Note: the PDK is modified. The flow below ran on IHP SG13G2 with a modified .lib file, in which the cells' delays, pin capacitances and power were randomly rescaled. The results are therefore not those of the original IHP SG13G2. The other PDK files (.lef, .gds, wire RC) are unchanged.

==> src/rtl/reg_wb_buffer.sv <==
// reg_wb_buffer
//   Register writeback buffer. Writeback requests are queued in order in a
//   small FIFO of {addr, val}. The FIFO drains into the register file write
//   port whenever the register file accepts a write. Read ports see pending
//   writes through combinational forwarding from the newest matching entry.
//
// Ports
//   i_clk, i_rst                     clock, asynchronous active-high reset
//   i_wb_valid / o_wb_ready          writeback request handshake
//   i_wb_addr, i_wb_val              writeback destination and data
//   i_drain_en                       register file can take a write this cycle
//   o_reg_addr_w, o_reg_val_w        head entry presented to the write port
//   o_write_en                       register file write strobe
//   i_reg_{a,b}_addr_r               read addresses (also go to the register file)
//   i_reg_{a,b}_r                    raw register file read data
//   o_reg_{a,b}_r                    read data with pending writes forwarded
//   o_fwd_{a,b}_hit                  forwarded value selected
//   o_count                          occupied entries
module reg_wb_buffer #(
  parameter int REG_WIDTH       = 32,
  parameter int REG_ADDR_LENGTH = 8,
  parameter int DEPTH           = 4
) (
  input  logic                       i_clk,
  input  logic                       i_rst,
  input  logic                       i_wb_valid,
  output logic                       o_wb_ready,
  input  logic [REG_ADDR_LENGTH-1:0] i_wb_addr,
  input  logic [REG_WIDTH-1:0]       i_wb_val,
  input  logic                       i_drain_en,
  output logic [REG_ADDR_LENGTH-1:0] o_reg_addr_w,
  output logic [REG_WIDTH-1:0]       o_reg_val_w,
  output logic                       o_write_en,
  input  logic [REG_ADDR_LENGTH-1:0] i_reg_a_addr_r,
  input  logic [REG_ADDR_LENGTH-1:0] i_reg_b_addr_r,
  input  logic [REG_WIDTH-1:0]       i_reg_a_r,
  input  logic [REG_WIDTH-1:0]       i_reg_b_r,
  output logic [REG_WIDTH-1:0]       o_reg_a_r,
  output logic [REG_WIDTH-1:0]       o_reg_b_r,
  output logic                       o_fwd_a_hit,
  output logic                       o_fwd_b_hit,
  output logic [$clog2(DEPTH):0]     o_count
);

  localparam int PTR_W = $clog2(DEPTH);
  localparam int CNT_W = PTR_W + 1;

  // Entries are held in flops rather than block RAM: forwarding must
  // compare every occupied entry against both read addresses in parallel.
  logic [REG_ADDR_LENGTH-1:0] addr_mem [DEPTH];
  logic [REG_WIDTH-1:0]       val_mem  [DEPTH];

  logic [PTR_W-1:0] head_reg;
  logic [PTR_W-1:0] tail_reg;
  logic [CNT_W-1:0] count_reg;
  logic [CNT_W-1:0] count_next;

  logic push;
  logic pop;

  // Ready depends only on registered occupancy, so a full buffer refuses a
  // request even in a cycle where it is draining.
  assign o_wb_ready   = (count_reg < CNT_W'(DEPTH));
  assign o_write_en   = (count_reg != '0) && i_drain_en;
  assign push         = i_wb_valid && o_wb_ready;
  assign pop          = o_write_en;
  assign o_reg_addr_w = addr_mem[head_reg];
  assign o_reg_val_w  = val_mem[head_reg];
  assign o_count      = count_reg;

  always_comb begin
    count_next = count_reg;
    unique case ({push, pop})
      2'b10:   count_next = count_reg + CNT_W'(1);
      2'b01:   count_next = count_reg - CNT_W'(1);
      default: count_next = count_reg;
    endcase
  end

  always_ff @(posedge i_clk or posedge i_rst) begin
    if (i_rst) begin
      head_reg  <= '0;
      tail_reg  <= '0;
      count_reg <= '0;
    end else begin
      if (push) tail_reg <= tail_reg + PTR_W'(1);
      if (pop)  head_reg <= head_reg + PTR_W'(1);
      count_reg <= count_next;
    end
  end

  // Storage is not reset; occupancy alone decides which entries are valid.
  always_ff @(posedge i_clk) begin
    if (push && !i_rst) begin
      addr_mem[tail_reg] <= i_wb_addr;
      val_mem[tail_reg]  <= i_wb_val;
    end
  end

  // Slot gi is the gi-th oldest entry counted from the head. The head stays
  // live during the cycle it is popped because occupancy only drops at the
  // edge; an entry being pushed is not live until the following cycle.
  logic [PTR_W-1:0] slot_idx [DEPTH];
  logic [DEPTH-1:0] live;
  logic [DEPTH-1:0] match_a;
  logic [DEPTH-1:0] match_b;

  for (genvar gi = 0; gi < DEPTH; gi++) begin : g_slot
    assign slot_idx[gi] = head_reg + PTR_W'(gi);
    assign live[gi]     = (CNT_W'(gi) < count_reg);
    assign match_a[gi]  = live[gi] && (addr_mem[slot_idx[gi]] == i_reg_a_addr_r);
    assign match_b[gi]  = live[gi] && (addr_mem[slot_idx[gi]] == i_reg_b_addr_r);
  end

  // Scan oldest to newest so the newest matching entry wins.
  always_comb begin
    o_reg_a_r   = i_reg_a_r;
    o_fwd_a_hit = 1'b0;
    o_reg_b_r   = i_reg_b_r;
    o_fwd_b_hit = 1'b0;
    for (int k = 0; k < DEPTH; k++) begin
      if (match_a[k]) begin
        o_reg_a_r   = val_mem[slot_idx[k]];
        o_fwd_a_hit = 1'b1;
      end
      if (match_b[k]) begin
        o_reg_b_r   = val_mem[slot_idx[k]];
        o_fwd_b_hit = 1'b1;
      end
    end
  end

endmodule

==> config.mk <==
export PLATFORM = ihp-sg13g2
export DESIGN_NAME = reg_wb_buffer
export DESIGN_NICKNAME = d
export VERILOG_FILES = /design/src/rtl/reg_wb_buffer.sv
export SDC_FILE = /design/constraint.sdc
export NUM_CORES = 1
export LEC_CHECK = 0
export BUFFER_PORTS_ARGS = -buffer_cell sg13g2_buf_2
export CAP_MARGIN = 40
export CORE_MARGIN = 20
export CORE_UTILIZATION = 40
export CTS_BUF_LIST = sg13g2_buf_16
export CTS_CLUSTER_SIZE = 8
export DETAILED_ROUTE_END_ITERATION = 8
export GPL_TIMING_DRIVEN = 0
export LIB_FILES = /design/modified/sg13g2_stdcell_typ_1p20V_25C.lib
export PLACE_DENSITY = 0.73
export SYNTH_ARGS = -nofsm -noshare
export SYNTH_HDL_FRONTEND = slang
export SYNTH_SLANG_ARGS = --single-unit
==> constraint.sdc <==
create_clock -name i_clk -period 2.2 [get_ports i_clk]
set_input_delay 0.11 -clock i_clk [delete_from_list [all_inputs] [get_ports i_clk]]
set_output_delay 0.11 -clock i_clk [all_outputs]
set_load 0.02 [all_outputs]
==> ihp-sg13g2_excerpts/config.mk <==
# Some lines of ihp-sg13g2/config.mk
# A value set with ?= is a default, which the design's own settings replace.
export DONT_USE_CELLS += \
sg13g2_lgcp_1 \
sg13g2_sighold \
sg13g2_slgcp_1 \
sg13g2_dfrbp_2
export IO_PLACER_V ?= Metal2
export IO_PLACER_H ?= Metal3
export CORE_MARGIN ?= 17.5
export PLACE_DENSITY ?= 0.65
export MIN_ROUTING_LAYER    ?= Metal2
export MAX_ROUTING_LAYER    ?= Metal5
==> ihp-sg13g2_excerpts/tech.lef <==
# Some lines of ihp-sg13g2/lef/sg13g2_tech.lef
LAYER Metal1
  TYPE ROUTING ;
  DIRECTION HORIZONTAL ;
  PITCH 0.42 ;
  WIDTH 0.16 ;
END Metal1
LAYER Metal2
  TYPE ROUTING ;
  DIRECTION VERTICAL ;
  PITCH 0.48 ;
  WIDTH 0.20 ;
END Metal2
LAYER Metal3
  TYPE ROUTING ;
  DIRECTION HORIZONTAL ;
  PITCH 0.42 ;
  WIDTH 0.20 ;
END Metal3
LAYER Metal4
  TYPE ROUTING ;
  DIRECTION VERTICAL ;
  PITCH 0.48 ;
  WIDTH 0.20 ;
END Metal4
LAYER Metal5
  TYPE ROUTING ;
  DIRECTION HORIZONTAL ;
  PITCH 0.42 ;
  WIDTH 0.20 ;
END Metal5
# Some lines of ihp-sg13g2/lef/sg13g2_stdcell.lef
SITE CoreSite
  CLASS CORE ;
  SIZE 0.48 BY 3.78 ;
END CoreSite
==> ihp-sg13g2_excerpts/setRC.tcl <==
# Some lines of ihp-sg13g2/setRC.tcl
# kohm/um and pF/um, for estimates until the routed wires are extracted.
set_layer_rc -layer Metal2 -resistance 2.53519E-03 -capacitance 1.69121E-04
set_layer_rc -layer Metal3 -resistance 1.54329E-03 -capacitance 1.82832E-04
set_layer_rc -layer Metal4 -resistance 6.31424E-04 -capacitance 1.66454E-04
set_layer_rc -layer Metal5 -resistance 6.84051E-04 -capacitance 8.57431E-05
set_wire_rc -signal -resistance 2.07259E-03 -capacitance 1.73072E-04
set_wire_rc -clock -resistance 2.48603E-03 -capacitance 1.44812E-04
==> ihp-sg13g2_excerpts/modified/cells.lib <==
/* modified .lib: these are not the original PDK's values */
/* An excerpt, not the whole library; the values are the modified ones that the flow read. Cells:
   for some kinds of gate, the type with the most instances after synthesis of run 1. It also covers
   part of the worst setup path after layout of run 1. Some of that path's arcs have their delay
   table, with only the index points near the path's slews and loads. Where several tables fit an
   arc's edges, the slowest sets its delay; tables that set no delay on this path are left out.
   Further tables are examples, with their first few index points only. Other cells, attributes and
   tables are omitted. */
/* /design/modified/sg13g2_stdcell_typ_1p20V_25C.lib (modified) */
library (sg13g2_stdcell_typ_1p20V_25C) {
  delay_model : table_lookup;
  capacitive_load_unit (1,pf);
  leakage_power_unit : "1pW";
  time_unit : "1ns";
  voltage_unit : "1V";
  input_threshold_pct_fall : 50;
  input_threshold_pct_rise : 50;
  nom_voltage : 1.2;
  output_threshold_pct_fall : 50;
  output_threshold_pct_rise : 50;
  slew_lower_threshold_pct_fall : 20;
  slew_lower_threshold_pct_rise : 20;
  slew_upper_threshold_pct_fall : 80;
  slew_upper_threshold_pct_rise : 80;
  power_lut_template (POWER_7x7ds1) {
    variable_1 : input_transition_time;
    variable_2 : total_output_net_capacitance;
  }
  lu_table_template (TIMING_DELAY_7x7ds1) {
    variable_1 : input_net_transition;
    variable_2 : total_output_net_capacitance;
  }
  power_lut_template (passive_POWER_7x1ds1) {
    variable_1 : input_transition_time;
  }
  cell (sg13g2_a221oi_1) {
    area : 14.5152;
    pin (Y) {
      direction : "output";
      function : "!((A1*A2)+(B1*B2)+C1)";
      max_capacitance : 0.3;
      timing () {
        related_pin : "A1";
        timing_sense : negative_unate;
        timing_type : combinational;
        when : "(A2 * B1 * !B2 * !C1)";
        cell_rise (TIMING_DELAY_7x7ds1) {
          index_1 ("0.0186, 0.0966, 0.174");
          index_2 ("0.001, 0.0234");
          values ( \
            "0.129216, 0.371893", \
            "0.163516, 0.408738", \
            "0.187321, 0.436511" \
          );
        }
      }
    }
    pin (A1) {
      direction : "input";
      capacitance : 0.00261056;
    }
    pin (A2) {
      direction : "input";
      capacitance : 0.00264217;
    }
    pin (B1) {
      direction : "input";
      capacitance : 0.00257359;
    }
    pin (B2) {
      direction : "input";
      capacitance : 0.00265812;
    }
    pin (C1) {
      direction : "input";
      capacitance : 0.00251319;
    }
  }
  cell (sg13g2_a22oi_1) {
    area : 10.8486;
    cell_leakage_power : 247.18;
    pin (Y) {
      direction : "output";
      function : "!((A1*A2)+(B1*B2))";
      max_capacitance : 0.3;
    }
    pin (A1) {
      direction : "input";
      capacitance : 0.00273118;
    }
    pin (A2) {
      direction : "input";
      capacitance : 0.00272421;
    }
    pin (B1) {
      direction : "input";
      capacitance : 0.00267333;
    }
    pin (B2) {
      direction : "input";
      capacitance : 0.00265354;
    }
  }
  cell (sg13g2_and4_1) {
    area : 14.5152;
    cell_leakage_power : 182.291;
    pin (X) {
      direction : "output";
      function : "(A*B*C*D)";
      max_capacitance : 0.3;
      timing () {
        related_pin : "A";
        timing_sense : positive_unate;
        timing_type : combinational;
        cell_rise (TIMING_DELAY_7x7ds1) {
          index_1 ("0.0186, 0.0966");
          index_2 ("0.001, 0.0234");
          values ( \
            "0.0955777, 0.165186", \
            "0.120842, 0.191027" \
          );
        }
      }
    }
    pin (A) {
      direction : "input";
      capacitance : 0.00239347;
    }
    pin (B) {
      direction : "input";
      capacitance : 0.00252075;
    }
    pin (C) {
      direction : "input";
      capacitance : 0.0025161;
    }
    pin (D) {
      direction : "input";
      capacitance : 0.00252414;
    }
  }
  cell (sg13g2_buf_2) {
    area : 9.072;
    cell_leakage_power : 183.36;
    pin (X) {
      direction : "output";
      function : "A";
      max_capacitance : 0.6;
      timing () {
        related_pin : "A";
        timing_sense : positive_unate;
        timing_type : combinational;
        cell_fall (TIMING_DELAY_7x7ds1) {
          index_1 ("0.0186, 0.0966, 0.174, 0.3294");
          index_2 ("0.001, 0.0468");
          values ( \
            "0.0702049, 0.140953", \
            "0.111928, 0.184171", \
            "0.139359, 0.213793", \
            "0.178059, 0.257965" \
          );
        }
      }
    }
    pin (A) {
      direction : "input";
      capacitance : 0.00330027;
    }
  }
  cell (sg13g2_dfrbpq_1) {
    area : 48.9888;
    cell_leakage_power : 750.459;
    pin (Q) {
      direction : "output";
      function : "IQ";
      max_capacitance : 0.3;
    }
    pin (CLK) {
      direction : "input";
      capacitance : 0.00307434;
      internal_power () {
        rise_power (passive_POWER_7x1ds1) {
          index_1 ("0.0186, 0.0966, 0.174");
          values ( \
            "0.00994212, 0.00959445, 0.00961821" \
          );
        }
      }
    }
    pin (D) {
      direction : "input";
      capacitance : 0.00157578;
    }
    pin (RESET_B) {
      direction : "input";
      capacitance : 0.00564619;
    }
    ff (IQ,IQN) {
      clear : "RESET_B'";
      clocked_on : "CLK";
      next_state : "D";
    }
  }
  cell (sg13g2_dfrbpq_2) {
    area : 50.8032;
    pin (Q) {
      direction : "output";
      function : "IQ";
      max_capacitance : 0.6;
      timing () {
        related_pin : "CLK";
        timing_sense : non_unate;
        timing_type : rising_edge;
        cell_rise (TIMING_DELAY_7x7ds1) {
          index_1 ("0.0186, 0.0966");
          index_2 ("0.0468, 0.078, 0.1296");
          values ( \
            "0.208143, 0.246039, 0.308338", \
            "0.240803, 0.278671, 0.341051" \
          );
        }
      }
    }
    pin (CLK) {
      direction : "input";
      capacitance : 0.00308476;
    }
    pin (D) {
      direction : "input";
      capacitance : 0.00157984;
    }
    pin (RESET_B) {
      direction : "input";
      capacitance : 0.0056951;
    }
    ff (IQ,IQN) {
      clear : "RESET_B'";
      clocked_on : "CLK";
      next_state : "D";
    }
  }
  cell (sg13g2_inv_1) {
    area : 5.4432;
    cell_leakage_power : 62.3732;
    pin (Y) {
      direction : "output";
      function : "!(A)";
      max_capacitance : 0.3;
      timing () {
        related_pin : "A";
        timing_sense : negative_unate;
        timing_type : combinational;
        cell_rise (TIMING_DELAY_7x7ds1) {
          index_1 ("0.0186, 0.0966");
          index_2 ("0.001, 0.0234, 0.039");
          values ( \
            "0.0178913, 0.0738603, 0.111479", \
            "0.0346551, 0.11082, 0.149938" \
          );
        }
      }
    }
    pin (A) {
      direction : "input";
      capacitance : 0.00235131;
    }
  }
  cell (sg13g2_mux2_1) {
    area : 18.144;
    cell_leakage_power : 354.728;
    pin (X) {
      direction : "output";
      function : "(!S*A0)+(S*A1)";
      max_capacitance : 0.3;
      internal_power () {
        related_pin : "S";
        rise_power (POWER_7x7ds1) {
          index_1 ("0.0186, 0.0966, 0.174");
          index_2 ("0.001, 0.0234, 0.039");
          values ( \
            "0.00835063, 0.00870078, 0.00872608", \
            "0.0082666, 0.00859899, 0.00865272", \
            "0.00823789, 0.00850515, 0.00856182" \
          );
        }
      }
    }
    pin (A0) {
      direction : "input";
      capacitance : 0.00333666;
    }
    pin (A1) {
      direction : "input";
      capacitance : 0.00346153;
    }
    pin (S) {
      direction : "input";
      capacitance : 0.00606037;
    }
  }
  cell (sg13g2_mux4_1) {
    area : 38.1024;
    pin (X) {
      direction : "output";
      function : "(A0*(!S0*!S1))+(A1*(S0*!S1))+(A2*(!S0*S1))+(A3*(S0*S1))";
      max_capacitance : 0.3;
      timing () {
        related_pin : "S0";
        timing_sense : negative_unate;
        timing_type : combinational;
        when : "(A2 * !A3 * S1)";
        cell_fall (TIMING_DELAY_7x7ds1) {
          index_1 ("0.0186, 0.0966");
          index_2 ("0.001, 0.0234");
          values ( \
            "0.294201, 0.416426", \
            "0.353986, 0.475999" \
          );
        }
      }
    }
    pin (A0) {
      direction : "input";
      capacitance : 0.00333888;
    }
    pin (A1) {
      direction : "input";
      capacitance : 0.00331169;
    }
    pin (A2) {
      direction : "input";
      capacitance : 0.00333726;
    }
    pin (A3) {
      direction : "input";
      capacitance : 0.00341137;
    }
    pin (S0) {
      direction : "input";
      capacitance : 0.00989854;
    }
    pin (S1) {
      direction : "input";
      capacitance : 0.00602166;
    }
  }
  cell (sg13g2_nand2_1) {
    area : 7.2576;
    cell_leakage_power : 87.7452;
    pin (Y) {
      direction : "output";
      function : "!(A*B)";
      max_capacitance : 0.3;
    }
    pin (A) {
      direction : "input";
      capacitance : 0.00268391;
    }
    pin (B) {
      direction : "input";
      capacitance : 0.00276965;
    }
  }
  cell (sg13g2_nand4_1) {
    area : 10.8864;
    pin (Y) {
      direction : "output";
      function : "!(A*B*C*D)";
      max_capacitance : 0.3;
      timing () {
        related_pin : "C";
        timing_sense : negative_unate;
        timing_type : combinational;
        cell_fall (TIMING_DELAY_7x7ds1) {
          index_1 ("0.0186, 0.0966");
          index_2 ("0.001, 0.0234");
          values ( \
            "0.084733, 0.275112", \
            "0.112179, 0.307199" \
          );
        }
      }
    }
    pin (A) {
      direction : "input";
      capacitance : 0.00267006;
    }
    pin (B) {
      direction : "input";
      capacitance : 0.00279962;
    }
    pin (C) {
      direction : "input";
      capacitance : 0.00281704;
    }
    pin (D) {
      direction : "input";
      capacitance : 0.00278939;
    }
  }
  cell (sg13g2_nor3_1) {
    area : 9.072;
    cell_leakage_power : 113.15;
    pin (Y) {
      direction : "output";
      function : "!(A+B+C)";
      max_capacitance : 0.3;
      timing () {
        related_pin : "A";
        timing_sense : negative_unate;
        timing_type : combinational;
        cell_rise (TIMING_DELAY_7x7ds1) {
          index_1 ("0.0186, 0.0966");
          index_2 ("0.001, 0.0234, 0.039");
          values ( \
            "0.0898169, 0.322454, 0.482206", \
            "0.119738, 0.354491, 0.514744" \
          );
        }
      }
    }
    pin (A) {
      direction : "input";
      capacitance : 0.00370351;
    }
    pin (B) {
      direction : "input";
      capacitance : 0.00371738;
    }
    pin (C) {
      direction : "input";
      capacitance : 0.00356547;
    }
  }
  cell (sg13g2_o21ai_1) {
    area : 9.072;
    cell_leakage_power : 238.083;
    pin (Y) {
      direction : "output";
      function : "!((A1+A2)*B1)";
      max_capacitance : 0.3;
      timing () {
        related_pin : "A2";
        timing_sense : negative_unate;
        timing_type : combinational;
        cell_fall (TIMING_DELAY_7x7ds1) {
          index_1 ("0.0966, 0.174, 0.3294");
          index_2 ("0.001, 0.0234, 0.039");
          values ( \
            "0.0638169, 0.172116, 0.238432", \
            "0.0767767, 0.201605, 0.271065", \
            "0.0921078, 0.249093, 0.326916" \
          );
        }
      }
      internal_power () {
        related_pin : "B1";
        rise_power (POWER_7x7ds1) {
          index_1 ("0.0186, 0.0966");
          index_2 ("0.001, 0.0234, 0.039");
          values ( \
            "0.0022785, 0.00296946, 0.0029592", \
            "0.00207216, 0.00265191, 0.00270434" \
          );
        }
      }
    }
    pin (A1) {
      direction : "input";
      capacitance : 0.00421444;
    }
    pin (A2) {
      direction : "input";
      capacitance : 0.00417575;
    }
    pin (B1) {
      direction : "input";
      capacitance : 0.00401204;
    }
  }
  cell (sg13g2_or2_1) {
    area : 9.072;
    cell_leakage_power : 193.024;
    pin (X) {
      direction : "output";
      function : "(A+B)";
      max_capacitance : 0.3;
      timing () {
        related_pin : "A";
        timing_sense : positive_unate;
        timing_type : combinational;
        cell_rise (TIMING_DELAY_7x7ds1) {
          index_1 ("0.0186, 0.0966, 0.174");
          index_2 ("0.001, 0.0234");
          values ( \
            "0.0586214, 0.127235", \
            "0.0972716, 0.166429", \
            "0.122197, 0.192259" \
          );
        }
      }
    }
    pin (A) {
      direction : "input";
      capacitance : 0.00288844;
    }
    pin (B) {
      direction : "input";
      capacitance : 0.00268763;
    }
  }
  cell (sg13g2_tiehi) {
    area : 7.2576;
    cell_leakage_power : 114.971;
    pin (L_HI) {
      direction : "output";
      function : "1";
    }
  }
  cell (sg13g2_xnor2_1) {
    area : 14.5152;
    cell_leakage_power : 268.778;
    pin (Y) {
      direction : "output";
      function : "!(A^B)";
      max_capacitance : 0.3;
      timing () {
        related_pin : "B";
        timing_sense : non_unate;
        timing_type : combinational;
        cell_rise (TIMING_DELAY_7x7ds1) {
          index_1 ("0.0186, 0.0966, 0.174");
          index_2 ("0.001, 0.0234");
          values ( \
            "0.065996, 0.252294", \
            "0.105615, 0.302712", \
            "0.130462, 0.350696" \
          );
        }
      }
    }
    pin (A) {
      direction : "input";
      capacitance : 0.00579044;
    }
    pin (B) {
      direction : "input";
      capacitance : 0.00524096;
    }
  }
}
# results with the modified .lib
# The excerpt's cells in the synthesized netlist of run 1
# synth_cell_usage
cell	count	area_um2
mux2_1	394	7148.7
dfrbpq_1	167	8181.1
o21ai_1	120	1088.6
buf_2	75	680.4
a22oi_1	65	705.2
xnor2_1	58	841.9
inv_1	46	250.4
a221oi_1	38	551.6
and4_1	32	464.5
nand2_1	30	217.7
nor3_1	28	254.0
mux4_1	26	990.7
nand4_1	8	87.1
or2_1	5	45.4
tiehi	1	7.3
other types (23)	312	3850.2
total	1405	25364.7

# Slew, load and delay along the final worst setup path of run 1
# Loads are pin plus wire capacitance. Wire resistance can move a delay away from a plain table lookup.
# layout_path_start
path_kind	reg-to-output
launch_clk_at_ns	0.3688
# layout_arcs
cell	pins	edge_in_out	input_wire_delay_ns	in_slew_ns	load_pF	arc_delay_ns
dfrbpq_2	CLK to Q	rise to rise	0.0000	0.0263	0.0615	0.2279
buf_16	A to X	rise to rise	0.0020	0.1140	0.1264	0.1412
buf_16	A to X	rise to rise	0.0023	0.0542	0.0346	0.0918
buf_16	A to X	rise to rise	0.0004	0.0275	0.0601	0.0825
buf_16	A to X	rise to rise	0.0004	0.0326	0.0360	0.0800
buf_16	A to X	rise to rise	0.0005	0.0267	0.0535	0.0804
mux4_1	S0 to X	rise to fall	0.0018	0.0309	0.0113	0.3599
buf_2	A to X	fall to fall	0.0001	0.0948	0.0150	0.1328
xnor2_1	B to Y	fall to rise	0.0004	0.0424	0.0070	0.1284
buf_4	A to X	rise to rise	0.0001	0.1474	0.0120	0.1624
nand4_1	C to Y	rise to fall	0.0002	0.0404	0.0159	0.2195
buf_8	A to X	fall to fall	0.0003	0.2169	0.0891	0.1923
buf_16	A to X	fall to fall	0.0017	0.0619	0.0489	0.1057
buf_16	A to X	fall to fall	0.0020	0.0300	0.0442	0.0875
a221oi_1	A1 to Y	fall to rise	0.0002	0.0278	0.0162	0.2980
o21ai_1	A2 to Y	rise to fall	0.0004	0.3138	0.0202	0.2222
buf_2	A to X	fall to fall	0.0006	0.1730	0.0231	0.1748
# layout_capture
arrival_time_ns	3.1699
t_required_ns	2.0900
slack_ns	-1.0799

# results with the modified .lib
==> metrics.md, run 1 <==
| Metric | Value |
|---|---|
| Status | `finished, violations left` |
| Failing checks | `fanout limit, setup timing` |
| Area grow syn2layout | `45.5%` |
| Clock-pin slew on the worst setup and hold paths | `about 0.030 ns` |
| Number of port buffers | `roughly 220` |
| Die Span Y | `slightly below 300 um` |
| Core area | `roughly 62000 sq um` |
| Max frequency | `roughly 300 MHz` |
| Die area | `~85000 sq um` |
| Mapped Area | `about 25000 sq um` |
| Crit Path Max Fanout | `8` |
| Synth cell count leaders | `mux2_1, dfrbpq_1, o21ai_1` |
| Power density cells | `a little over 700 nW/um^2` |
| Leak Pwr | `~3500 nW` |
| Crit path time final | `between 3 and 4 ns` |
| Via/cell ratio | `slightly above 7` |
| Count leader, synth | `mux2_1` |
| Clk pwr share | `between 15 and 20%` |
| Initial core utilization | `41.0%` |
| Cell Rows | `65` |
| Die width | `slightly below 300 um` |
| Startpoint Class | `flip-flop` |
| Sink of the worst hold path | `val_mem[3][0]` |
| Setup CP Type | `flip-flop to output port` |
| Synthesis Warnings | `1` |
| Register area share after synthesis | `about a third` |
| I/O pin count | `~240` |
| Largest register FFs | `between 100 and 150` |
| Reg with most FFs | `val_mem` |
| Clock skew | `around 0.0084 ns` |
| Routed Antenna Nets | `0` |
| Overall power | `roughly 26 mW` |
| Most frequent cell on the critical path | `buf_16` |
| 1st-pass router iterations | `5` |
| Internal | `between 15 and 20 mW` |
| CP required | `between 2 and 2.5 ns` |
| Crit path DAT | `roughly 3.2 ns` |
| CTS max path bufs | `3` |
| Slew Limit Fails | `0` |
| H-tree depth | `5` |
| Endpoints failing setup | `roughly 100` |
| Sink Count | `167` |
| HP Start | `i_wb_val[0]` |
| DPL Wire Length | `65900 um` |
| Nature of the critical path endpoint | `output port` |
| CTS tree | `built` |
| Slowest CP cell | `mux4_1` |
| Synth Register Bits | `between 150 and 200` |
| Cells after Synth | `approximately 1400` |
| Syn_area_per_cell | `around 18 sq um` |
| Worst r2r dst | `val_mem[0][27]` |
| Initial DRC Count | `1751` |
| Well-Tap Cells | `0` |
| Worst Tran Pin Value | `~0.38 ns` |
| Sw Share | `between 30% and 40%` |
| Tcrit/Tclk final | `149%` |
| Vias in the first global route | `approximately 15000` |
| Area leader, netlist | `dfrbpq_1` |
| Sequential Power Share | `roughly a quarter` |
| R2R Path Start | `o_count[2]` |
| Slew headroom | `a little over four fifths` |
| Share of the synthesized area in the top cell type | `between 30 and 40%` |
| Global Route Usage Sum | `a little over an eighth` |
| Root Buffer | `buf_16` |
| Hold Path Class | `input port to flip-flop` |
| Worst Hold Depth | `2` |
| DRC | `0` |
| Largest net degree at the start of global routing | `17` |
| Max_cap viols | `0` |
| Comb pwr share | `between 50% and 60%` |
| Most area-consuming cells after synthesis | `dfrbpq_1, mux2_1, o21ai_1` |
| Nets | `about 2200` |
| Delay of the slowest critical-path stage | `0.36 ns` |
| Number of diodes | `0` |
| Net Sw Power | `between 10 and 15 mW` |
| Gr ovfl total | `0` |
| RSZ-0062 raised after global routing | `true` |
| Synth unique cells | `38` |
| Pins over their fanout limit | `1` |
| First-pass GRT wire length | `~130000 um` |
| Initial antenna violation count | `0` |
| Routed WL | `roughly 92000 um` |
| R2r setup slk | `approximately 0.090 ns` |
| Routability cong. | `0.575` |
| Share of cells above drive strength 1 | `roughly a third` |
| Vias after detailed routing | `between 15000 and 20000` |
| Max rail drop VDD | `23.7 mV` |
| Post-route setup slack | `-1.08 ns` |
| Worst-Skew Late Latency | `~0.38 ns` |
| Number of CTS-inserted buffers | `a little under 50` |
| Synth Flop Type | `dfrbpq_1` |
| R2R cell count | `9` |
| Final hold slack | `between 0.03 and 0.04 ns` |
| Crit-path cells | `buf_16 -> buf_16 -> buf_16 -> buf_16 -> buf_16 -> mux4_1 -> buf_2 -> xnor2_1 -> buf_4 -> nand4_1 -> buf_8 -> buf_16 -> buf_16 -> a221oi_1 -> o21ai_1 -> buf_2` |
| Final hold vios | `0` |
| Average wire per standard cell | `between 40 and 50 um` |
## worst max-delay path by stage
stage                start             to  slack (ns)  depth (start not counted)
3_3_place_gp   head_reg[1]  o_reg_a_r[11]       -0.64                         12
5_1_grt        head_reg[0]  o_reg_b_r[12]       -1.25                         16
6_report       head_reg[0]  o_reg_b_r[12]       -1.08                         16
3_5_place_dp   head_reg[0]  o_reg_a_r[26]       -2.45                         17
4_1_cts        head_reg[0]   o_reg_b_r[2]       -0.98                         15
2_1_floorplan  head_reg[0]  o_reg_b_r[22]        0.03                         10
## metal layers
metal / track usage, % / share of wire (%) / wire length (um)
Metal4: 3.71 / 14 / 13300
Metal5: 0.306 / 1.1 / 992
Metal3: 19.9 / 41 / 37800
Metal2: 31.1 / 44 / 40300
## metrics by stage
stage	setup TNS, ns	cell area, sq um	utilization [%]	setup slack, ns	std cells
2_1_floorplan	0	26500	-	0.0261	1564
3_3_place_gp	-29.20	28500	46.2	-0.635	1785
3_5_place_dp	-183.11	29400	47.6	-2.45	1906
4_1_cts	-66.53	35900	58.1	-0.979	2076
5_1_grt	-86.58	36900	59.7	-1.25	2119
6_report	-72.20	36900	59.7	-1.08	2119
## kinds of logic after synthesis
kind of cell,Yosys count,share of synthesized area (%)
AOI/OAI and AO/OA,322,13.5
DFF,167,32.3
and+or+nand+nor,213,9.08
xor gates and xnor gates,68,3.89
buffers and inverters,213,9.09
muxes,421,32.2
other,1,0.0286
## power groups by stage
| stage | sequential, mW | combinational [mW] | clock, mW |
|---|---|---|---|
| 6_report | 6.44 | 15.7 | 4.28 |
| 5_1_grt | 6.55 | 16.2 | 4.39 |
| 4_1_cts | 6.38 | 14.2 | 4.23 |
| 3_5_place_dp | 6.38 | 11.9 | 0 |
| 3_3_place_gp | 6.30 | 11.2 | 0 |
| 2_1_floorplan | 6.10 | 8.42 | 0 |
## what timing repair did
| item | CTS | global route |
|---|---|---|
| pin swaps | 103 | 52 |
| setup buffers | 88 | 52 |
| resized for setup | 427 | 97 |
| hold buffers | 34 | 1 |
| endpoints found under the hold margin | 87 | 2 |
| setup endpoints to repair | 158 | 210 |
## placed cells by master (no fill, tap or decap), drive strengths merged
cell type and n:
and2 3, nand3 13, mux4 26, tiehi 160, nor2 19, xnor2 58, nor4 9, or4 1
a21oi 67, and3 32, mux2 395, a21o 32, xor2 10, dlygate4sd3 35, a221oi 38, nand2b 5
nor3 37, nand2 31, buf 680, and4 32, o21ai 120, dfrbpq 167, nand4 8, a22oi 65
inv 53, nor2b 15, or2 5, or3 3
## cell type report
cell class	count	area (sq um)
plain buffers	158	2730
flip-flops and latches	167	8180
tie cells	160	1160
fillers	2907	24900
multi-input cells	1024	15100
clock buffers	49	2220
repair buffers	508	7180
clock inverters	7	38.1
inverters	46	250
## worst max-delay path, delay by kind of cell (launching register included)
family	cells	cell delay, ns
simple gates	1	0.22
xor+xnor	1	0.13
mux	1	0.36
buf+inv	11	1.32
flops	1	0.23
compound gates	2	0.52
No activity file was read; power rests on OpenSTA's default activity.
==> run 2, diff against run 1 <==
--- a/config.mk
+++ b/config.mk
@@ -5,6 +5,7 @@
 export SDC_FILE = /design/constraint.sdc
 export NUM_CORES = 1
 export LEC_CHECK = 0
+export ABC_AREA = 1
 export BUFFER_PORTS_ARGS = -buffer_cell sg13g2_buf_2
 export CAP_MARGIN = 40
 export CORE_MARGIN = 20
@@ -14,7 +15,7 @@
 export DETAILED_ROUTE_END_ITERATION = 8
 export GPL_TIMING_DRIVEN = 0
 export LIB_FILES = /design/modified/sg13g2_stdcell_typ_1p20V_25C.lib
-export PLACE_DENSITY = 0.73
+export PLACE_DENSITY = 0.72
 export SYNTH_ARGS = -nofsm -noshare
 export SYNTH_HDL_FRONTEND = slang
 export SYNTH_SLANG_ARGS = --single-unit
# results with the modified .lib
==> run 2 against run 1 <==
  * The run still ends with fanout limit, setup timing unresolved
  * Wire length increased by 15%
  * Final area increased by 14%
  * Utilization decreased by 0.46 points
  * Clock-buffer cell count unchanged
  * Global-route usage increased by 0.48 points
  * Sequential power decreased by 5.4%
  * Fmax increased by 16%
  * Via count increased by 41%
  * Register-to-register slack improved by 0.15 ns
  * Combinational power increased by 4%
==> metrics.md, run 2 <==
| Metric | Value |
|---|---|
| Die width | `308 um (was 292 um)` |
| CTS tree | `built (unchanged)` |
| Sink Count | `167 (unchanged)` |
| Routability cong. | `0.560 (was 0.575)` |
| Metal2 WL | `47100 um (was 40300 um)` |
| Well-Tap Cells | `0 (unchanged)` |
| Register area share after synthesis | `28.5% (was 32.3%)` |
| Most area-consuming cells after synthesis | `dfrbpq_1, nand2_1, o21ai_1 (was dfrbpq_1, mux2_1, o21ai_1)` |
| Initial core utilization | `40.6% (was 41.0%)` |
| Average wire per standard cell | `30.3 um (was 43.6 um)` |
| Share of cells above drive strength 1 | `25.2% (was 31.6%)` |
| Power density cells | `638 nW/um^2 (was 714 nW/um^2)` |
| Most frequent cells in the layout | `nand2_1, o21ai_1, inv_1 (was mux2_1, buf_2, dfrbpq_1)` |
| Synth unique cells | `28 (was 38)` |
| Slew headroom | `82.6% (was 85.0%)` |
| Worst-Skew Late Latency | `0.37 ns (was 0.38 ns)` |
| 1st-pass router iterations | `5 (unchanged)` |
| Metal4 wire len | `13500 um (was 13300 um)` |
| Routed Antenna Nets | `0 (unchanged)` |
| Number of diodes | `0 (unchanged)` |
| Tcrit/Tclk final | `129% (was 149%)` |
| Post-route setup slack | `-0.638 ns (was -1.08 ns)` |
| H-tree depth | `5 (unchanged)` |
| Clock-pin slew on the worst setup and hold paths | `0.03 ns (about the same)` |
| Mapped Area | `28700 sq um (was 25400 sq um)` |
| Routed WL | `106000 um (was 92300 um)` |
| Crit path DAT | `2.73 ns (was 3.17 ns)` |
| Reg with most FFs | `val_mem (unchanged)` |
| Setup crit start | `head_reg[0] (unchanged)` |
| Die area | `94800 sq um (was 85200 sq um)` |
| DPL Wire Length | `83600 um (was 65900 um)` |
| Root Buffer | `buf_16 (unchanged)` |
| Max_cap viols | `0 (unchanged)` |
| RSZ-0062 raised after global routing | `true (unchanged)` |
| Initial DRC Count | `2045 (was 1751)` |
| Largest register FFs | `128 (unchanged)` |
| Vias in the first global route | `19900 (was 14800)` |
| Syn_area_per_cell | `10.5 sq um (was 18.1 sq um)` |
| Max rail drop VDD | `21.0 mV (was 23.7 mV)` |
| Nets | `3619 (was 2238)` |
| Vias after detailed routing | `21600 (was 15400)` |
| Cells after Synth | `2730 (was 1405)` |
| Synth Register Bits | `167 (unchanged)` |
| CP required | `2.09 ns (about the same)` |
| Die Span Y | `308 um (was 292 um)` |
| Area grow syn2layout | `46.0% (was 45.5%)` |
| Hold Path Class | `input port to flip-flop (unchanged)` |
| Initial antenna violation count | `0 (unchanged)` |
| Synth Flop Type | `dfrbpq_1 (unchanged)` |
| R2r setup slk | `0.24 ns (was 0.09 ns)` |
| Worst r2r dst | `val_mem[2][24] (was val_mem[0][27])` |
| Crit path time final | `2.84 ns (was 3.28 ns)` |
| Core area | `70700 sq um (was 61800 sq um)` |
| Worst Tran Pin Value | `0.435 ns (was 0.377 ns)` |
| CTS max path bufs | `3 (unchanged)` |
| Setup CP Type | `flip-flop to output port (unchanged)` |
| Largest net degree at the start of global routing | `17 (unchanged)` |
| Endpoints failing setup | `67 (was 98)` |
| Area leader, netlist | `dfrbpq_1 (unchanged)` |
| Most common library cell in the layout ignoring fill and taps | `nand2_1 (was mux2_1)` |
| Synthesis Warnings | `1 (unchanged)` |
| Synth cell count leaders | `nand2_1, o21ai_1, inv_1 (was mux2_1, dfrbpq_1, o21ai_1)` |
| DRC | `0 (unchanged)` |
| Final TNS setup | `-35.47 ns (was -72.20 ns)` |
| I/O pin count | `235 (unchanged)` |
| Final hold slack | `0.0174 ns (was 0.0375 ns)` |
| Crit Path Max Fanout | `8 (unchanged)` |
| Slew Limit Fails | `0 (unchanged)` |
| Count leader, synth | `nand2_1 (was mux2_1)` |
| Startpoint Class | `flip-flop (unchanged)` |
| WL Metal3 | `44300 um (was 37800 um)` |
| Final hold vios | `0 (unchanged)` |
| Via/cell ratio | `6.18 (was 7.25)` |
| Cell Rows | `70 (was 65)` |
| Number of port buffers | `228 (was 221)` |
| Clock skew | `0.0102 ns (was 0.00840 ns)` |
| Number of CTS-inserted buffers | `49 (unchanged)` |
| R2R cell count | `10 (was 9)` |
| Max frequency | `352 MHz (was 305 MHz)` |
| Final Core Density | `59.3% (was 59.7%)` |
| Share of the synthesized area in the top cell type | `28.5% (was 32.3%)` |
| Global Route Usage Sum | `13.9% (was 13.4%)` |
| R2R Path Start | `o_count[2] (unchanged)` |
| Worst Hold Depth | `3 (was 2)` |
| Gr ovfl total | `0 (unchanged)` |
| Pins over their fanout limit | `1 (unchanged)` |
| Nature of the critical path endpoint | `output port (unchanged)` |
| Failing checks | `fanout limit, setup timing (unchanged)` |
| First-pass GRT wire length | `148000 um (was 125000 um)` |
| Top Metal Used | `Metal5 (unchanged)` |
| Crit path to | `o_reg_a_r[21] (was o_reg_b_r[12])` |
| Leak Pwr | `3740 nW (was 3460 nW)` |
| Status | `finished, violations left (unchanged)` |
[run 2: cell types whose count changed after synthesis, moves of 45 or more]
cell and delta:
inv_1 +363, a21oi_1 -54, nand2_1 +1050, a22oi_1 -64, buf_1 +45, nand3_1 +259, mux2_1 -393, nand4_1 +61
o21ai_1 +313
[run 2: what timing repair did]
item	in CTS	in global routing
setup endpoints to repair	99	91
setup buffers	92	45
pin swaps	86	102
hold endpoints to repair	103	0
hold buffers	32	0
gates resized for setup	547	230
[run 2: cells by family after synthesis]
family / Yosys count / share of synthesized area (%)
muxes: 1 / 0.0632
other: 1 / 0.0253
and+or+nand+nor: 1483 / 40.6
DFF: 167 / 28.5
buffers and inverters: 621 / 16.0
AOI/OAI and AO/OA: 437 / 13.8
xor gates and xnor gates: 20 / 1.01
[run 2: power breakdown]
part           switching (mW)  internal (mW)
Sequential              0.675           5.41
Combinational            10.1           6.38
Clock                    1.44           2.79
[run 2: area by class of cell]
class,instances,area (sq um)
Tie cell,160,1160
Timing Repair Buffer,562,7970
Buffer,201,3220
Clock inverter,7,38.1
Inverter,413,2420
Sequential cell,167,8180
Multi-Input combinational cell,1941,16700
Fill cell,3885,28800
Clock buffer,49,2220
[run 2: per-layer routing]
layer	vias to the layer above	track usage, %
Metal1	10100	-
Metal2	9896	33.1
Metal3	1603	21.3
Metal4	70	2.06
Metal5	-	0.298
[run 2: critical path, stage by stage (launching register included)]
cell and delay (ns):
dfrbpq_2 0.18, buf_16 0.10, inv_16 0.03, buf_16 0.08, buf_16 0.08, buf_16 0.08, buf_8 0.08, buf_2 0.12
buf_2 0.17, buf_1 0.17, buf_2 0.20, o21ai_1 0.21, nand2_1 0.10, o21ai_1 0.09, nand4_1 0.19, nand2_1 0.07
inv_1 0.05, nand2_1 0.07, nand2_2 0.06, nand2_2 0.08, inv_2 0.04, buf_8 0.09
[run 2: worst min-delay path by stage]
stage                   startpoint        endpoint  slack [ns]
floorplan            val_mem[1][0]   val_mem[1][0]        0.25
global route          i_wb_val[21]  val_mem[3][21]        0.01
CTS                   i_wb_val[21]  val_mem[1][21]       0.006
finish                i_wb_val[16]  val_mem[2][16]        0.02
global placement    val_mem[1][30]  val_mem[1][30]        0.26
detailed placement   val_mem[3][9]   val_mem[3][9]        0.26
[run 2: metrics by stage]
step	setup WS (ns)	cell area, sq um	instances	total power [mW]
floorplan	0.448	29900	2889	14.1
global placement	-0.270	31900	3117	18.1
detailed placement	-1.06	33200	3291	18.9
CTS	-0.615	40100	3466	25.0
global route	-0.826	41900	3500	28.0
finish	-0.638	41900	3500	26.8
==> run 3, diff against run 2 <==
--- a/config.mk
+++ b/config.mk
@@ -16,6 +16,7 @@
 export GPL_TIMING_DRIVEN = 0
 export LIB_FILES = /design/modified/sg13g2_stdcell_typ_1p20V_25C.lib
 export PLACE_DENSITY = 0.72
+export SETUP_SLACK_MARGIN = 0.02
 export SYNTH_ARGS = -nofsm -noshare
 export SYNTH_HDL_FRONTEND = slang
 export SYNTH_SLANG_ARGS = --single-unit
# results with the modified .lib
==> run 3 against run 2 <==
  * The flow still finishes with violations (fanout limit, setup timing)
  * Clock power about the same
  * Sequential share of layout area decreased by 0.27 points
  * Wire length increased by 0.80%
  * Critical path depth increased by 2
  * Sequential power about the same
  * Global-route usage increased by 0.11 points
  * Critical path type unchanged
  * Highest routed layer unchanged
==> metrics.md, run 3 (same netlist as run 2, synthesis figures left out) <==
| Metric | Value |
|---|---|
| Nature of the critical path endpoint | `output port (unchanged)` |
| Failing checks | `fanout limit, setup timing (unchanged)` |
| First-pass GRT wire length | `149000 um (was 148000 um)` |
| RSZ-0062 raised after global routing | `true (unchanged)` |
| Worst-Skew Late Latency | `0.37 ns (about the same)` |
| Overall power | `26.9 mW (was 26.8 mW)` |
| Initial core utilization | `40.6% (unchanged)` |
| Vias after detailed routing | `21700 (was 21600)` |
| Delay of the slowest critical-path stage | `0.23 ns (was 0.21 ns)` |
| Crit path time final | `2.85 ns (was 2.84 ns)` |
| Well-Tap Cells | `0 (unchanged)` |
| Startpoint Class | `flip-flop (unchanged)` |
| Placed cell area | `33200 sq um (unchanged)` |
| Routability cong. | `0.560 (unchanged)` |
| Worst path depth | `23 (was 21)` |
| Cell Rows | `70 (unchanged)` |
| Global Route Usage Sum | `14.0% (was 13.9%)` |
| Hold Path Class | `input port to flip-flop (unchanged)` |
| Worst Hold Depth | `3 (unchanged)` |
| CTS max path bufs | `3 (unchanged)` |
| HP Start | `i_wb_val[16] (unchanged)` |
| Initial DRC Count | `2040 (was 2045)` |
| Most common library cell in the layout ignoring fill and taps | `nand2_1 (unchanged)` |
| Number of CTS-inserted buffers | `49 (unchanged)` |
| Initial antenna violation count | `0 (unchanged)` |
| CP top delay family | `simple AND/OR/NAND/NOR gates (was buffers and inverters)` |
| Post-route setup slack | `-0.646 ns (was -0.638 ns)` |
| Power density cells | `633 nW/um^2 (was 638 nW/um^2)` |
| Average wire per standard cell | `30.6 um (was 30.3 um)` |
| Crit Path Max Fanout | `8 (unchanged)` |
| Nets | `3610 (was 3619)` |
| Max frequency | `351 MHz (was 352 MHz)` |
| Final hold slack | `0.0237 ns (was 0.0174 ns)` |
| Setup CP Type | `flip-flop to output port (unchanged)` |
| Gr ovfl total | `0 (unchanged)` |
| R2R Path Start | `o_count[2] (unchanged)` |
| Routed WL | `107000 um (was 106000 um)` |
| Sink Count | `167 (unchanged)` |
| Clock-pin slew on the worst setup and hold paths | `0.03 ns (about the same)` |
| Status | `finished, violations left (unchanged)` |
| Pins over their fanout limit | `1 (unchanged)` |
| Crit path DAT | `2.74 ns (was 2.73 ns)` |
| Leak Pwr | `3700 nW (was 3740 nW)` |
| Endpoints failing setup | `68 (was 67)` |
| CP required | `2.09 ns (about the same)` |
| DRC | `0 (unchanged)` |
| Max rail drop VDD | `24.9 mV (was 21.0 mV)` |
| Final hold vios | `0 (unchanged)` |
| Final instance area | `42500 sq um (was 41900 sq um)` |
| Final Core Density | `60.1% (was 59.3%)` |
| Most frequent cells in the layout | `nand2_1, o21ai_1, inv_1 (unchanged)` |
| Worst Tran Pin Value | `0.422 ns (was 0.435 ns)` |
| Slew headroom | `83.2% (was 82.6%)` |
| Largest register FFs | `128 (unchanged)` |
| Slew Limit Fails | `0 (unchanged)` |
| R2R cell count | `9 (was 10)` |
| Share of cells above drive strength 1 | `27.7% (was 25.2%)` |
| I/O pin count | `235 (unchanged)` |
| Setup crit start | `head_reg[0] (unchanged)` |
| Largest net degree at the start of global routing | `17 (unchanged)` |
| Reg with most FFs | `val_mem (unchanged)` |
| 1st-pass router iterations | `5 (unchanged)` |
| Die width | `308 um (unchanged)` |
| Vias in the first global route | `19900 (about the same)` |
| Die Span Y | `308 um (unchanged)` |
| Tcrit/Tclk final | `129% (about the same)` |
| Core area | `70700 sq um (unchanged)` |
| Number of port buffers | `228 (unchanged)` |
| CTS tree | `built (unchanged)` |
| H-tree depth | `5 (unchanged)` |
| Via/cell ratio | `6.22 (was 6.18)` |
| Pre-CTS setup slack | `-1.06 ns (unchanged)` |
| Max_cap viols | `0 (unchanged)` |
| Area grow syn2layout | `48.1% (was 46.0%)` |
| DPL Wire Length | `83600 um (unchanged)` |
| Crit-path cells | `buf_16 -> buf_8 -> buf_8 -> buf_4 -> nand2_2 -> nand3_1 -> nand2_2 -> nand2_1 -> nand2_1 -> nand3_1 -> nor2_2 -> buf_8 -> nand2_2 -> buf_8 -> buf_1 -> buf_8 -> nand2_2 -> nand3_1 -> nand2_1 -> nand2_2 -> nand2_2 -> inv_2 -> buf_8 (was buf_16 -> inv_16 -> buf_16 -> buf_16 -> buf_16 -> buf_8 -> buf_2 -> buf_2 -> buf_1 -> buf_2 -> o21ai_1 -> nand2_1 -> o21ai_1 -> nand4_1 -> nand2_1 -> inv_1 -> nand2_1 -> nand2_2 -> nand2_2 -> inv_2 -> buf_8)` |
| Die area | `94800 sq um (unchanged)` |
| Number of diodes | `0 (unchanged)` |
| CP bufs+invs | `10 (was 13)` |
| Slowest CP cell | `nand3_1 (was o21ai_1)` |
| Clock skew | `0.0124 ns (was 0.0102 ns)` |
| Routed Antenna Nets | `0 (unchanged)` |
| Root Buffer | `buf_16 (unchanged)` |
==> run 3: cell count changes in the layout (fill, tap and decap cells not counted), moves of 3 or more <==
cell	delta
buf_2	-9
nand2_2	+61
buf_1	-9
inv_1	-23
inv_2	+21
nand2_1	-61
buf_4	+4
buf_16	+13
buf_8	-8
inv_4	+3
==> run 3: cell type report <==
class,count,area (sq um)
clock inverters,7,38.1
fillers,3803,28200
repair buffers,551,8130
flip-flops and latches,167,8180
plain buffers,203,3370
multi-input cells,1941,16900
clock buffers,49,2220
tie cells,160,1160
inverters,413,2480
==> run 3: worst paths after layout <==
| check | to | slack [ns] |
|---|---|---|
| worst min register to register | val_mem[3][18] | 0.26 |
| worst max-delay path | o_reg_a_r[31] | -0.65 |
| worst max register to register | addr_mem[1][4] | 0.22 |
| worst min-delay path | val_mem[2][16] | 0.02 |
| max in group asynchronous | head_reg[0] | 2.08 |
| min in group asynchronous | tail_reg[1] | 0.10 |
==> run 3: power breakdown <==
group          internal, mW  switching, mW
Sequential             5.41          0.673
Clock                  2.79           1.44
Combinational          6.46           10.1
Total                  14.7           12.2
==> run 3: per-stage QoR <==
stage	TNS, ns	instances
after floorplan	0	2889
after global placement	-2.76	3117
after detailed placement	-65.09	3291
after CTS	-35.95	3474
after global routing	-47.65	3491
final	-35.97	3491
==> run 3: timing repair <==
item,in CTS,in global routing
cloned,0,0
hold endpoints to repair,103,0
pin swaps,94,110
resized for setup,612,268
hold buffers,32,0
setup buffers,102,26
endpoints found under the setup margin,99,84
==> run 3: tightest hold or removal path: stages <==
cell,delay [ns]
buf_2,0.06
inv_1,0.09
o21ai_1,0.09
==> run 3: routing by layer <==
metal,GRT usage (%),part of all wire (%),wire [um]
Metal5,0.258,0.84,899
Metal4,1.94,14,14400
Metal3,21.5,42,44600
Metal2,33.6,44,46800
